===== src/rtl/bt_pkg.sv =====
// Shared slot-controller definitions: FSM encoding, timer defaults, packet types.
package bt_pkg;

  typedef enum logic [2:0] {
    ST_IDLE,
    ST_TXARM,
    ST_TX,
    ST_RXWIN,
    ST_RX
  } pk_state_e;

  localparam int unsigned RXWIN_US_DEF   = 20;
  localparam int unsigned RXSTALL_US_DEF = 400;
  localparam int unsigned US_CNT_W       = 9;

  localparam logic [3:0] PKT_NULL = 4'b0000;
  localparam logic [3:0] PKT_POLL = 4'b0001;
  localparam logic [3:0] PKT_FHS  = 4'b0010;

  function automatic logic is_lc_pkt(input logic [3:0] pkt_type);
    return (pkt_type == PKT_NULL) || (pkt_type == PKT_POLL) || (pkt_type == PKT_FHS);
  endfunction

  // Saturating microsecond counter step; holds at all-ones instead of wrapping.
  function automatic logic [US_CNT_W-1:0] us_sat_inc(input logic [US_CNT_W-1:0] cnt,
                                                     input logic               tick);
    return (tick && (cnt != '1)) ? cnt + 1'b1 : cnt;
  endfunction

endpackage


===== src/rtl/arq_track.sv =====
// ARQN/SEQN bookkeeping for the slot controller, plus the slave reply flag.
module arq_track
  import bt_pkg::*;
(
  input  logic clk_i,
  input  logic rst_ni,
  input  logic rx_done_i,
  input  logic lt_addressed_i,
  input  logic rx_arqn_i,
  input  logic rx_seqn_i,
  input  logic rx_crc_good_i,
  input  logic tx_pending_i,
  input  logic retx_i,
  input  logic slave_i,
  input  logic txarm_enter_i,
  output logic txarqn_o,
  output logic txseqn_o,
  output logic tx_new_o,
  output logic addr_flag_o
);

  logic txarqn_q, txarqn_d;
  logic txseqn_q, txseqn_d;
  logic tx_new_q, tx_new_d;
  logic last_seqn_q, last_seqn_d;
  logic seqn_vld_q, seqn_vld_d;
  logic addr_flag_q, addr_flag_d;
  logic rx_hit;

  assign rx_hit = rx_done_i && lt_addressed_i;

  always_comb begin
    txarqn_d    = txarqn_q;
    txseqn_d    = txseqn_q;
    tx_new_d    = tx_new_q;
    last_seqn_d = last_seqn_q;
    seqn_vld_d  = seqn_vld_q;
    addr_flag_d = addr_flag_q;
    if (rx_hit) begin
      // Duplicates are still acknowledged; only a fresh SEQN updates the history.
      txarqn_d = rx_crc_good_i;
      if (rx_crc_good_i && (!seqn_vld_q || (rx_seqn_i != last_seqn_q))) begin
        last_seqn_d = rx_seqn_i;
        seqn_vld_d  = 1'b1;
      end
      if (rx_arqn_i) begin
        txseqn_d = ~txseqn_q;
        tx_new_d = tx_pending_i;
      end else begin
        tx_new_d = 1'b0;
      end
      if (slave_i) addr_flag_d = 1'b1;
    end else if (retx_i) begin
      tx_new_d = 1'b0;
    end
    if (txarm_enter_i) addr_flag_d = 1'b0;
  end

  always_ff @(posedge clk_i or negedge rst_ni) begin
    if (!rst_ni) begin
      txarqn_q    <= 1'b0;
      txseqn_q    <= 1'b1;
      tx_new_q    <= 1'b1;
      last_seqn_q <= 1'b0;
      seqn_vld_q  <= 1'b0;
      addr_flag_q <= 1'b0;
    end else begin
      txarqn_q    <= txarqn_d;
      txseqn_q    <= txseqn_d;
      tx_new_q    <= tx_new_d;
      last_seqn_q <= last_seqn_d;
      seqn_vld_q  <= seqn_vld_d;
      addr_flag_q <= addr_flag_d;
    end
  end

  assign txarqn_o    = txarqn_q;
  assign txseqn_o    = txseqn_q;
  assign tx_new_o    = tx_new_q;
  assign addr_flag_o = addr_flag_q;

endmodule


===== src/rtl/pkslot_ctrl.sv =====
// Per-slot packet controller: picks tx/rx each slot, runs the search/stall timers.
module pkslot_ctrl
  import bt_pkg::*;
#(
  parameter int unsigned RXWIN_US   = RXWIN_US_DEF,
  parameter int unsigned RXSTALL_US = RXSTALL_US_DEF
) (
  input  logic clk_6M,
  input  logic rstz,
  input  logic p_1us,
  input  logic s_tslot_p,
  input  logic slot_odd,
  input  logic conns,
  input  logic master,
  input  logic tx_pending,
  input  logic corr_hit_p,
  input  logic hdr_period,
  input  logic lt_addressed,
  input  logic rx_arqn,
  input  logic rx_seqn,
  input  logic rx_crc_good,
  input  logic rx_done_p,
  output logic tx_packet_st_p,
  output logic rx_trailer_st_p,
  output logic pk_encode,
  output logic rx_window,
  output logic txarqn,
  output logic txseqn,
  output logic tx_new,
  output logic rx_timeout_p
);

  localparam logic [US_CNT_W-1:0] WIN_LIM   = US_CNT_W'(RXWIN_US);
  localparam logic [US_CNT_W-1:0] STALL_LIM = US_CNT_W'(RXSTALL_US);

  pk_state_e           state_q, state_d;
  logic [US_CNT_W-1:0] us_cnt_q, us_cnt_d;
  logic                trl_pend_q, trl_pend_d;
  logic                after_tx_q, after_tx_d;
  logic                hdr_q;
  logic                tx_st, rx_trl, rx_to, txarm_enter, rx_done_ok, addr_flag;
  logic [US_CNT_W-1:0] us_cnt_inc;

  assign us_cnt_inc = us_sat_inc(us_cnt_q, p_1us);

  always_comb begin
    state_d     = state_q;
    us_cnt_d    = us_cnt_q;
    trl_pend_d  = trl_pend_q;
    after_tx_d  = after_tx_q;
    tx_st       = 1'b0;
    rx_trl      = 1'b0;
    rx_to       = 1'b0;
    txarm_enter = 1'b0;
    rx_done_ok  = 1'b0;
    case (state_q)
      ST_IDLE: begin
        if (s_tslot_p) begin
          if (master ? !slot_odd : (slot_odd && addr_flag)) begin
            state_d     = ST_TXARM;
            txarm_enter = 1'b1;
          end else if (master ? slot_odd : !slot_odd) begin
            state_d  = ST_RXWIN;
            us_cnt_d = '0;
          end
        end
      end
      ST_TXARM: begin
        if (p_1us) begin
          tx_st   = 1'b1;
          state_d = ST_TX;
        end
      end
      ST_TX: begin
        if (hdr_q && !hdr_period) begin
          state_d    = ST_IDLE;
          after_tx_d = 1'b1;
        end
      end
      ST_RXWIN: begin
        us_cnt_d = us_cnt_inc;
        // A hit in the expiry cycle takes precedence over the timeout.
        if (corr_hit_p) begin
          state_d    = ST_RX;
          us_cnt_d   = '0;
          trl_pend_d = 1'b1;
        end else if (us_cnt_q >= WIN_LIM) begin
          state_d    = ST_IDLE;
          rx_to      = 1'b1;
          after_tx_d = 1'b0;
        end
      end
      ST_RX: begin
        us_cnt_d = us_cnt_inc;
        if (trl_pend_q && p_1us) begin
          rx_trl     = 1'b1;
          trl_pend_d = 1'b0;
        end
        if (rx_done_p) begin
          state_d    = ST_IDLE;
          rx_done_ok = 1'b1;
          trl_pend_d = 1'b0;
          after_tx_d = 1'b0;
        end else if (us_cnt_q >= STALL_LIM) begin
          state_d    = ST_IDLE;
          rx_to      = 1'b1;
          trl_pend_d = 1'b0;
          after_tx_d = 1'b0;
        end
      end
      default: state_d = ST_IDLE;
    endcase
    if (!conns) begin
      state_d     = ST_IDLE;
      trl_pend_d  = 1'b0;
      tx_st       = 1'b0;
      rx_trl      = 1'b0;
      rx_to       = 1'b0;
      txarm_enter = 1'b0;
      rx_done_ok  = 1'b0;
    end
  end

  always_ff @(posedge clk_6M or negedge rstz) begin
    if (!rstz) begin
      state_q    <= ST_IDLE;
      us_cnt_q   <= '0;
      trl_pend_q <= 1'b0;
      after_tx_q <= 1'b0;
      hdr_q      <= 1'b0;
    end else begin
      state_q    <= state_d;
      us_cnt_q   <= us_cnt_d;
      trl_pend_q <= trl_pend_d;
      after_tx_q <= after_tx_d;
      hdr_q      <= hdr_period;
    end
  end

  arq_track u_arq (
    .clk_i          (clk_6M),
    .rst_ni         (rstz),
    .rx_done_i      (rx_done_ok),
    .lt_addressed_i (lt_addressed),
    .rx_arqn_i      (rx_arqn),
    .rx_seqn_i      (rx_seqn),
    .rx_crc_good_i  (rx_crc_good),
    .tx_pending_i   (tx_pending),
    .retx_i         (rx_to && after_tx_q),
    .slave_i        (!master),
    .txarm_enter_i  (txarm_enter),
    .txarqn_o       (txarqn),
    .txseqn_o       (txseqn),
    .tx_new_o       (tx_new),
    .addr_flag_o    (addr_flag)
  );

  assign tx_packet_st_p  = tx_st;
  assign rx_trailer_st_p = rx_trl;
  assign rx_timeout_p    = rx_to;
  assign pk_encode       = (state_q == ST_TXARM) || (state_q == ST_TX);
  assign rx_window       = (state_q == ST_RXWIN);

endmodule


===== config.mk =====
export PLATFORM = ihp-sg13g2
export DESIGN_NAME = pkslot_ctrl
export DESIGN_NICKNAME = d
export VERILOG_FILES = /design/src/rtl/bt_pkg.sv /design/src/rtl/arq_track.sv /design/src/rtl/pkslot_ctrl.sv
export SDC_FILE = /design/constraint.sdc
export NUM_CORES = 1
export LEC_CHECK = 0
export BUFFER_PORTS_ARGS = -buffer_cell sg13g2_buf_2
export CAP_MARGIN = 30
export CORE_ASPECT_RATIO = 1.25
export CORE_UTILIZATION = 35
export CTS_CLUSTER_SIZE = 5
export DETAILED_ROUTE_END_ITERATION = 7
export SLEW_MARGIN = 20
export SYNTH_ARGS = -nofsm -noshare
export SYNTH_HDL_FRONTEND = slang
export SYNTH_HIERARCHICAL = 1
export SYNTH_SLANG_ARGS = --single-unit

===== constraint.sdc =====
create_clock -name clk_6M -period 1.05 [get_ports clk_6M]
set_input_delay 0.21 -clock clk_6M [delete_from_list [all_inputs] [get_ports clk_6M]]
set_output_delay 0.21 -clock clk_6M [all_outputs]
set_load 0.03 [all_outputs]

==> flow_summary.ini, run 1 <==
[detailed_routing]
dr.pass1.iters = 4
initialDrtViolationCount = 52
metal4WireLength_um = 177
routed_wl_um = 4440
via_count = 1217
avgViaCountPerCell = 5.97
wl_per_cell_um = 21.7
wl_metal3_um = 1780
highest_layer = Metal4
ant_nets = 0
post-route-drc-count = 0
metal2Wirelength_um = 2480

[clock_network]
h-tree-depth = 2
cts_root_buf = buf_4
cts.sinks = 19
clk_path_buf_depth = 2
cts_hold_buf = 0
cts_tree = built
clk_latency_ps = 190
numCtsBuffers = 5
clkTransAtPathRegs_ps = 40

[place]
portBuffers = 21
dpl_cell_area_um2 = 2470
place.gp.congestion = 0.454
place_ws_ps = -114
dp_cells = 187
dp_hpwl_um = 3380

[global_route]
track_usage_pct = 5.21
grt_max_degree = 9
grt_antenna_before_repair = 0
grt_pass1_wl_um = 7080
grt_pass1_vias = 1214
overflow = 0

[pwr]
power_density_nw_per_um2 = 643
leakage_nw = 193
ir_drop_uv = 5320

[worst_setup_path]
worstPathArrival_ps = 1250
worst_ep_required_time_ps = 1120
cp-start-kind = flop
crit_slowest_cell = dfrbpq_2
cp_max_fo = 3
cp_top_family = buffers and inverters
critical_path.max_stage_delay_ps = 200
critPathCaptureType = flop
worstSetupPathType = flop to flop
critPathBufInv = 3
crit_top_cell = buf_2
path_cells = buf_2, nor2b_2, a22oi_1, buf_2, a21oi_2, buf_2, nand4_1, a21oi_1

[final_layout]
fin_nets = 218
instances_no_fill = 204
syn2layout_area_growth_pct = 36.7
fin_area_um2 = 2820
drive_above_1_share_pct = 32.8
n_antenna_cell = 0

[sta]
fin_worst_skew_ps = 7.80
tightest_slew_ps = 180
slew_headroom_pct = 92.8
fin_ws_ps = -131
fanout_violations = 0
hold_violations = 0
max_freq_mhz = 846
hold_slack_ps = 113
rsz0062_at_grt = yes
drv_slew = 0
setup_viol_count_final = 13
fin_crit_sh_pct = 113
period_needed_ps = 1180

[job]
maxCapViolations = 0

[synthesis]
ys_types = 25
netlist_area_um2 = 2060
seq_area_frac_synth_pct = 45.2
yosysTopAreaCellShare_pct = 45.2
ys_ff_latch = 19
yosysWarnings = 4
yosys.area.top_type = dfrbpq_1
syn_inst = 139
synth_area_leaders = dfrbpq_1, a21oi_1, nor2_1, nor3_1, xnor2_1
syn_avg_cell_area_um2 = 14.8
synthesis.nets = 154

[floorplan]
initial_utilization_pct = 36.3
chipHeight_um = 121
fp.coreArea_um2 = 5670
pin_count = 23
chipWidth_um = 104
num_rows = 22
die_area_um2 = 12500
tap_cells = 0

[outcome]
status = finished with violations
violations = negative setup slack

[min_path]
hold_path.class = input pin to flop
## logic make-up (layout without fill, tap and decap cells)
kind of cell	count (synthesis)	in the layout	synth area share, %
AO/OA/AOI/OAI	30	30	14.9
XOR/XNOR	5	5	3.52
multiplexers	2	2	1.76
buffers and inverters	15	80	4.41
AND/OR/NAND/NOR	68	68	30.2
flip-flops	19	19	45.2
## Yosys cell counts
library cell,number
nand4_1,2
dfrbpq_1,19
buf_2,2
a21oi_1,14
a21o_1,2
nor3_1,9
inv_1,12
a22oi_1,6
nand2_2,1
xnor2_1,5
a221oi_1,3
and4_1,3
nand3b_1,1
o21ai_1,5
nor2_1,15
and2_1,7
or2_1,2
nand3_1,7
nor2b_1,5
mux2_1,2
nand2b_1,5
buf_1,1
and3_1,3
nand2_1,5
nor4_1,3
## cell type report
class / count / area [um^2]
fillers: 335 / 2850
clock inverters: 1 / 5.44
flip-flops and latches: 19 / 936
clock buffers: 7 / 87.1
multi-input cells: 105 / 1170
repair buffers: 60 / 555
inverters: 12 / 65.3
## report_power, final
group	switching, mW	internal (mW)	total (mW)
combinational	0.173	0.159	0.333
sequential	0.0334	1.07	1.10
clock	0.176	0.199	0.376
total	0.383	1.43	1.81
## layer usage
metal / up-vias / GRT usage, %
Metal1: 637 / -
Metal2: 548 / 14.0
Metal3: 32 / 7.24
Metal4: 0 / 0.685
Metal5: - / 0
## per-stage QoR
stage	TNS (ps)	util [%]	power [mW]
after floorplan	-46.6	-	1.28
after global placement	-434	43.6	1.38
after detailed placement	-660	43.6	1.39
after CTS	-848	47.5	1.79
after global routing	-2070	49.7	1.89
final	-1030	49.7	1.81
## state kept, by name (all words and copies together) (netlist names)
register and flops:
trl_pend_q 1, u_arq/txseqn_o 1, after_tx_q 1, u_arq/addr_flag_o 1, u_arq/txarqn_o 1, state_q 3
hdr_q 1, us_cnt_q 9, u_arq/tx_new_o 1
## path summary, 6_finish.rpt
| kind | end | startpoint | cells after the start | slack, ps |
|---|---|---|---|---|
| setup / recovery | us_cnt_q[8] | state_q[0] | 8 | -130 |
| hold / removal | hdr_q | hdr_period | 1 | 110 |
| setup reg to reg | us_cnt_q[8] | state_q[0] | 8 | -130 |
| hold reg to reg | u_arq/txseqn_o | u_arq/txseqn_o | 1 | 270 |
| max in group asynchronous | trl_pend_q | rstz | 2 | 540 |
| min in group asynchronous | after_tx_q | rstz | 1 | 250 |
## placed cells by master (no fill, tap or decap), types with 2 or more instances in the layout
| master | count |
|---|---|
| a21oi_1 | 12 |
| nor3_1 | 3 |
| nand2b_2 | 2 |
| a21oi_2 | 2 |
| or2_1 | 2 |
| nor2b_1 | 3 |
| xnor2_1 | 5 |
| buf_1 | 26 |
| nor2_2 | 5 |
| a21o_1 | 2 |
| buf_8 | 3 |
| nand3_1 | 7 |
| nor3_2 | 6 |
| nand2_1 | 4 |
| o21ai_1 | 5 |
| buf_4 | 7 |
| a22oi_1 | 6 |
| nand2_2 | 2 |
| a221oi_1 | 3 |
| and3_1 | 3 |
| nand4_1 | 2 |
| dfrbpq_2 | 3 |
| inv_1 | 13 |
| nor2b_2 | 2 |
| nand2b_1 | 3 |
| nor2_1 | 10 |
| buf_2 | 31 |
| nor4_2 | 3 |
| mux2_1 | 2 |
| dfrbpq_1 | 16 |
| and2_1 | 6 |
| and4_1 | 3 |
## repair_timing
item / CTS / global route
gates resized for setup: 11 / 24
pin swaps: 13 / 9
endpoints found under the setup margin: 13 / 21
gates cloned: 0 / 0
setup buffers: 8 / 4
Power figures use the tool's default switching activity.
==> inputs of run 2 (changes only) <==
==> constraint.sdc (replaced) <==
create_clock -name clk_6M -period 1.05 [get_ports clk_6M]
set_input_delay 0.0525 -clock clk_6M [delete_from_list [all_inputs] [get_ports clk_6M]]
set_output_delay 0.0525 -clock clk_6M [all_outputs]
set_load 0.03 [all_outputs]
==> run 2 against run 1 <==
Power grew 1.1%. Sequential power is essentially flat. Utilization grew 0.22 points. Sequential share of layout area is essentially flat. Clock skew grew 2.0 ps. Die area is the same. The run still ends with negative setup slack unresolved. Clock-buffer cell count is the same. Critical endpoint is now rx_timeout_p. Critical path type is now flop to output pin. Sequential cell count is the same. Largest power group unchanged.
==> flow_summary.ini, run 2 (synthesized netlist as in run 1, its figures left out) <==
[outcome]
status = finished with violations
violations = negative setup slack

[min_path]
whs_path_depth = 2
hold_start = rx_crc_good
hold_end = u_arq/txarqn_o
hold_path.class = input pin to flop

[floorplan]
pin_count = 23
num_rows = 22
chipWidth_um = 104
initial_utilization_pct = 36.3
fp.coreArea_um2 = 5670
die_area_um2 = 12500
tap_cells = 0
chipHeight_um = 121

[sta]
period_needed_ps = 1080
slew_headroom_pct = 91.3
fanout_violations = 0
drv_slew = 0
hold_violations = 0
fin_ws_ps = -33.0
tightest_slew_ps = 219
fin_crit_sh_pct = 103
max_freq_mhz = 923
setup_viol_count_final = 5
fin_worst_skew_ps = 9.81
rsz0062_at_grt = yes

[final_layout]
utilization_pct = 49.9
fin_nets = 214
largest_register = us_cnt_q
largest_reg_flops = 9
drive_above_1_share_pct = 34.5
n_antenna_cell = 0
final_common_cell = buf_2
fillers = 361
layout_common_cells = buf_2, buf_1, inv_1, dfrbpq_1
fin_area_um2 = 2830
top_regs = us_cnt_q x9, state_q x3
syn2layout_area_growth_pct = 37.4

[worst_setup_path]
cp_max_fo = 4
reg2regPathDepth = 6
r2r_end = us_cnt_q[8]
path_cells = buf_8, nand2b_2, nor3_2, a22oi_1, nor2_2, buf_2, buf_8
worstPathArrival_ps = 1030
critical_path.max_stage_delay_ps = 210
worstSetupPathType = flop to output pin
crit_top_cell = buf_8
cp-start-kind = flop
critPathCaptureType = output pin
rrSetupSlack_ps = -30
crit_slowest_cell = dfrbpq_2
reg2reg_from = state_q[0]
worst_ep_required_time_ps = 1000
critPathBufInv = 3
cp_top_family = simple AND/OR/NAND/NOR gates

[detailed_routing]
post-route-drc-count = 0
dr.pass1.iters = 4
routed_wl_um = 4530
wl_per_cell_um = 22.6
initialDrtViolationCount = 82
avgViaCountPerCell = 5.86
via_count = 1172
ant_nets = 0

[global_route]
grt_pass1_wl_um = 7110
grt_pass1_vias = 1212
track_usage_pct = 5.22
overflow = 0
grt_max_degree = 9
grt_antenna_before_repair = 0

[pwr]
power_density_nw_per_um2 = 647
finalPower_mw = 1.83
ir_drop_uv = 8920
leakage_nw = 189

[job]
maxCapViolations = 0

[place]
dpl_cell_area_um2 = 2420
dp_hpwl_um = 3290
portBuffers = 21
place.gp.congestion = 0.454
place_ws_ps = -40.2

[clock_network]
clkTransAtPathRegs_ps = 40
numCtsBuffers = 5
cts_tree = built
clk_path_buf_depth = 2
h-tree-depth = 2
cts_root_buf = buf_4
cts.sinks = 19
clk_latency_ps = 200
run 2: cell types whose count changed in the layout (fill, tap and decap cells not counted), moves of 2 or more:
cell | previous run | this run
buf_1 | 26 | 22
buf_2 | 31 | 28
dfrbpq_1 | 16 | 13
dfrbpq_2 | 3 | 6
a21oi_1 | 12 | 10
a21oi_2 | 2 | 4
buf_8 | 3 | 5
run 2: where the power goes:
group	total, mW	switching (mW)	internal [mW]
sequential	1.11	0.0373	1.07
combinational	0.343	0.174	0.169
clock	0.381	0.182	0.199
total	1.83	0.393	1.44
run 2: per-stage QoR:
stage	hold slack (ps)	TNS, ps	instances
floorplan	84.7	-26.7	139
global placement	151	0	179
detailed placement	153	-61.3	179
CTS	57.3	-29.8	196
global route	43.1	-865	200
finish	60.8	-120	200
run 2: repair_timing:
| action | CTS | global route |
|---|---|---|
| pin swaps | 8 | 15 |
| setup buffers | 8 | 4 |
| resized for setup | 17 | 24 |
| endpoints found under the setup margin | 8 | 19 |
| endpoints found under the hold margin | 1 | 0 |
| hold buffers | 1 | 0 |
run 2: how the worst max path moves through the flow:
stage / start / end / slack (ps) / depth (start not counted)
4_1_cts: state_q[0] / rx_timeout_p / -10 / 7
6_report: state_q[0] / rx_timeout_p / -30 / 7
3_3_place_gp: state_q[0] / us_cnt_q[5] / 20 / 6
5_1_grt: state_q[0] / us_cnt_q[5] / -120 / 6
2_1_floorplan: state_q[0] / u_arq/tx_new_o / -30 / 8
3_5_place_dp: state_q[1] / us_cnt_q[8] / -40 / 6
run 2: final cells by class:
class | instances | area, um^2 | area share [%]
clock buffers | 7 | 87.1 | 3.08
clock inverters | 1 | 5.44 | 0.192
inverters | 12 | 65.3 | 2.31
multi-input cells | 105 | 1170 | 41.2
flip-flops and latches | 19 | 942 | 33.3
repair buffers | 56 | 562 | 19.9
run 2: metal layers:
layer | share of wire, % | track usage [%] | routed length, um | vias to the layer above
Metal1 | - | - | - | 629
Metal2 | 57 | 14.0 | 2570 | 518
Metal3 | 41 | 7.59 | 1840 | 25
Metal4 | 2.7 | 0.242 | 122 | 0
Metal5 | 0 | 0 | 0 | -
==> inputs of run 3 (changes only) <==
--- a/config.mk
+++ b/config.mk
@@ -11,6 +11,7 @@
 export CORE_UTILIZATION = 35
 export CTS_CLUSTER_SIZE = 5
 export DETAILED_ROUTE_END_ITERATION = 7
+export RECOVER_POWER = 25
 export SLEW_MARGIN = 20
 export SYNTH_ARGS = -nofsm -noshare
 export SYNTH_HDL_FRONTEND = slang
==> run 3 against run 2 <==
The flow still finishes with violations (negative setup slack). Setup slack gained 2.2 ps. Sequential power is essentially flat. Die area is the same. Sequential cell count is the same. Clock power is essentially flat. Sequential share of layout area is essentially flat. Utilization is essentially flat. Maximum frequency grew 0.20%. Critical path type is now flop to flop. Critical endpoint is now us_cnt_q[8].
==> flow_summary.ini, run 3 (synthesized netlist as in run 1, its figures left out) <==
[outcome]
status = finished with violations
violations = negative setup slack

[sta]
hold_slack_ps = 60.8
slew_headroom_pct = 91.2
fanout_violations = 0
fin_ws_ps = -30.8
fin_crit_sh_pct = 103
rsz0062_at_grt = yes
finalSetupTns_ps = -109
tightest_slew_ps = 220
max_freq_mhz = 925
drv_slew = 0
period_needed_ps = 1080
fin_worst_skew_ps = 9.87
hold_violations = 0
setup_viol_count_final = 5

[detailed_routing]
wl_per_cell_um = 22.6
avgViaCountPerCell = 5.89
via_count = 1177
dr.pass1.iters = 4
ant_nets = 0
initialDrtViolationCount = 83
routed_wl_um = 4520
post-route-drc-count = 0

[job]
maxCapViolations = 0

[clock_network]
numCtsBuffers = 5
h-tree-depth = 2
clk_path_buf_depth = 2
clkTransAtPathRegs_ps = 40
cts.sinks = 19
clk_latency_ps = 200
cts_tree = built
cts_root_buf = buf_4

[floorplan]
die_area_um2 = 12500
pin_count = 23
initial_utilization_pct = 36.3
chipWidth_um = 104
chipHeight_um = 121
num_rows = 22
tap_cells = 0
fp.coreArea_um2 = 5670

[pwr]
leakage_nw = 189
clockPowerShare_pct = 20.8
p_comb_share_pct = 18.7
power.switching_uw = 393
finalPower_mw = 1.83
ir_drop_uv = 8920
pwr-share-seq_pct = 60.4
p_int_mw = 1.44
switching_share_pct = 21.5
power_density_nw_per_um2 = 647

[final_layout]
fin_nets = 214
drive_above_1_share_pct = 34.0
layout_common_cells = buf_2, buf_1, inv_1, dfrbpq_1
n_antenna_cell = 0
final_common_cell = buf_2
fillers = 362
largest_reg_flops = 9
syn2layout_area_growth_pct = 37.3
fin_area_um2 = 2830
top_regs = us_cnt_q x9, state_q x3
largest_register = us_cnt_q

[place]
portBuffers = 21
dpl_cell_area_um2 = 2420
place.gp.congestion = 0.454
dp_hpwl_um = 3290

[global_route]
overflow = 0
grt_pass1_vias = 1212
grt_pass1_wl_um = 7110
grt_max_degree = 9
grt_antenna_before_repair = 0
track_usage_pct = 5.22

[worst_setup_path]
rrSetupSlack_ps = -30
worst_ep_required_time_ps = 1120
worstSetupPathType = flop to flop
cp_max_fo = 4
critPathCaptureType = flop
worstPathArrival_ps = 1150
cp-start-kind = flop

[min_path]
hold_path.class = input pin to flop
==> run 3: path summary, 6_finish.rpt <==
check | startpoint | endpoint | cells after the start
max | state_q[0] | us_cnt_q[8] | 6
min | rx_crc_good | u_arq/txarqn_o | 2
max reg2reg | state_q[0] | us_cnt_q[8] | 6
min reg2reg | u_arq/txseqn_o | u_arq/txseqn_o | 1
max in group asynchronous | rstz | trl_pend_q | 2
min in group asynchronous | rstz | us_cnt_q[7] | 1
==> run 3: power groups by stage <==
stage | clock [mW] | sequential (mW) | combinational [mW]
6_report | 0.381 | 1.11 | 0.343
5_1_grt | 0.428 | 1.11 | 0.372
4_1_cts | 0.392 | 1.10 | 0.303
3_5_place_dp | 0 | 1.11 | 0.269
3_3_place_gp | 0 | 1.11 | 0.262
2_1_floorplan | 0 | 1.11 | 0.173
==> run 3: critical path, cell delays in order (launching register included) <==
cell      delay (ps)
dfrbpq_2         220
nor2b_2          120
a22oi_1          150
a21oi_2          130
buf_2            110
nand4_1          130
a21oi_1           90
==> run 3: area by class of cell <==
class | count | area [um^2] | area share (%)
multi-input combinational | 105 | 1170 | 41.3
clock inverter | 1 | 5.44 | 0.193
sequential | 19 | 942 | 33.3
clock buffer | 7 | 87.1 | 3.08
timing repair buffer | 56 | 561 | 19.8
inverter | 12 | 65.3 | 2.31
==> run 3: stage by stage <==
stage          setup slack (ps)  util, %  instances
6_report                  -30.8     49.9        200
3_3_place_gp               17.5     42.6        179
3_5_place_dp              -40.2     42.6        179
4_1_cts                   -13.5     47.3        196
2_1_floorplan             -26.7        -        139
5_1_grt                    -115     49.9        200
==> run 3: per-layer routing <==
metal   global-route usage [%]  wire length, um  vias up  part of all wire [%]
Metal1                       -                -      629                     -
Metal2                    14.0             2570      520                    57
Metal3                    7.59             1820       26                    40
Metal4                   0.242              120        2                   2.7
Metal5                       0                5        -                  0.11
==> run 3: what timing repair did <==
action / CTS / global route
hold buffers: 1 / 0
gates resized for setup: 17 / 24
hold endpoints to repair: 1 / 0
pin swaps: 8 / 15
setup endpoints to repair: 8 / 19
setup buffers: 8 / 4
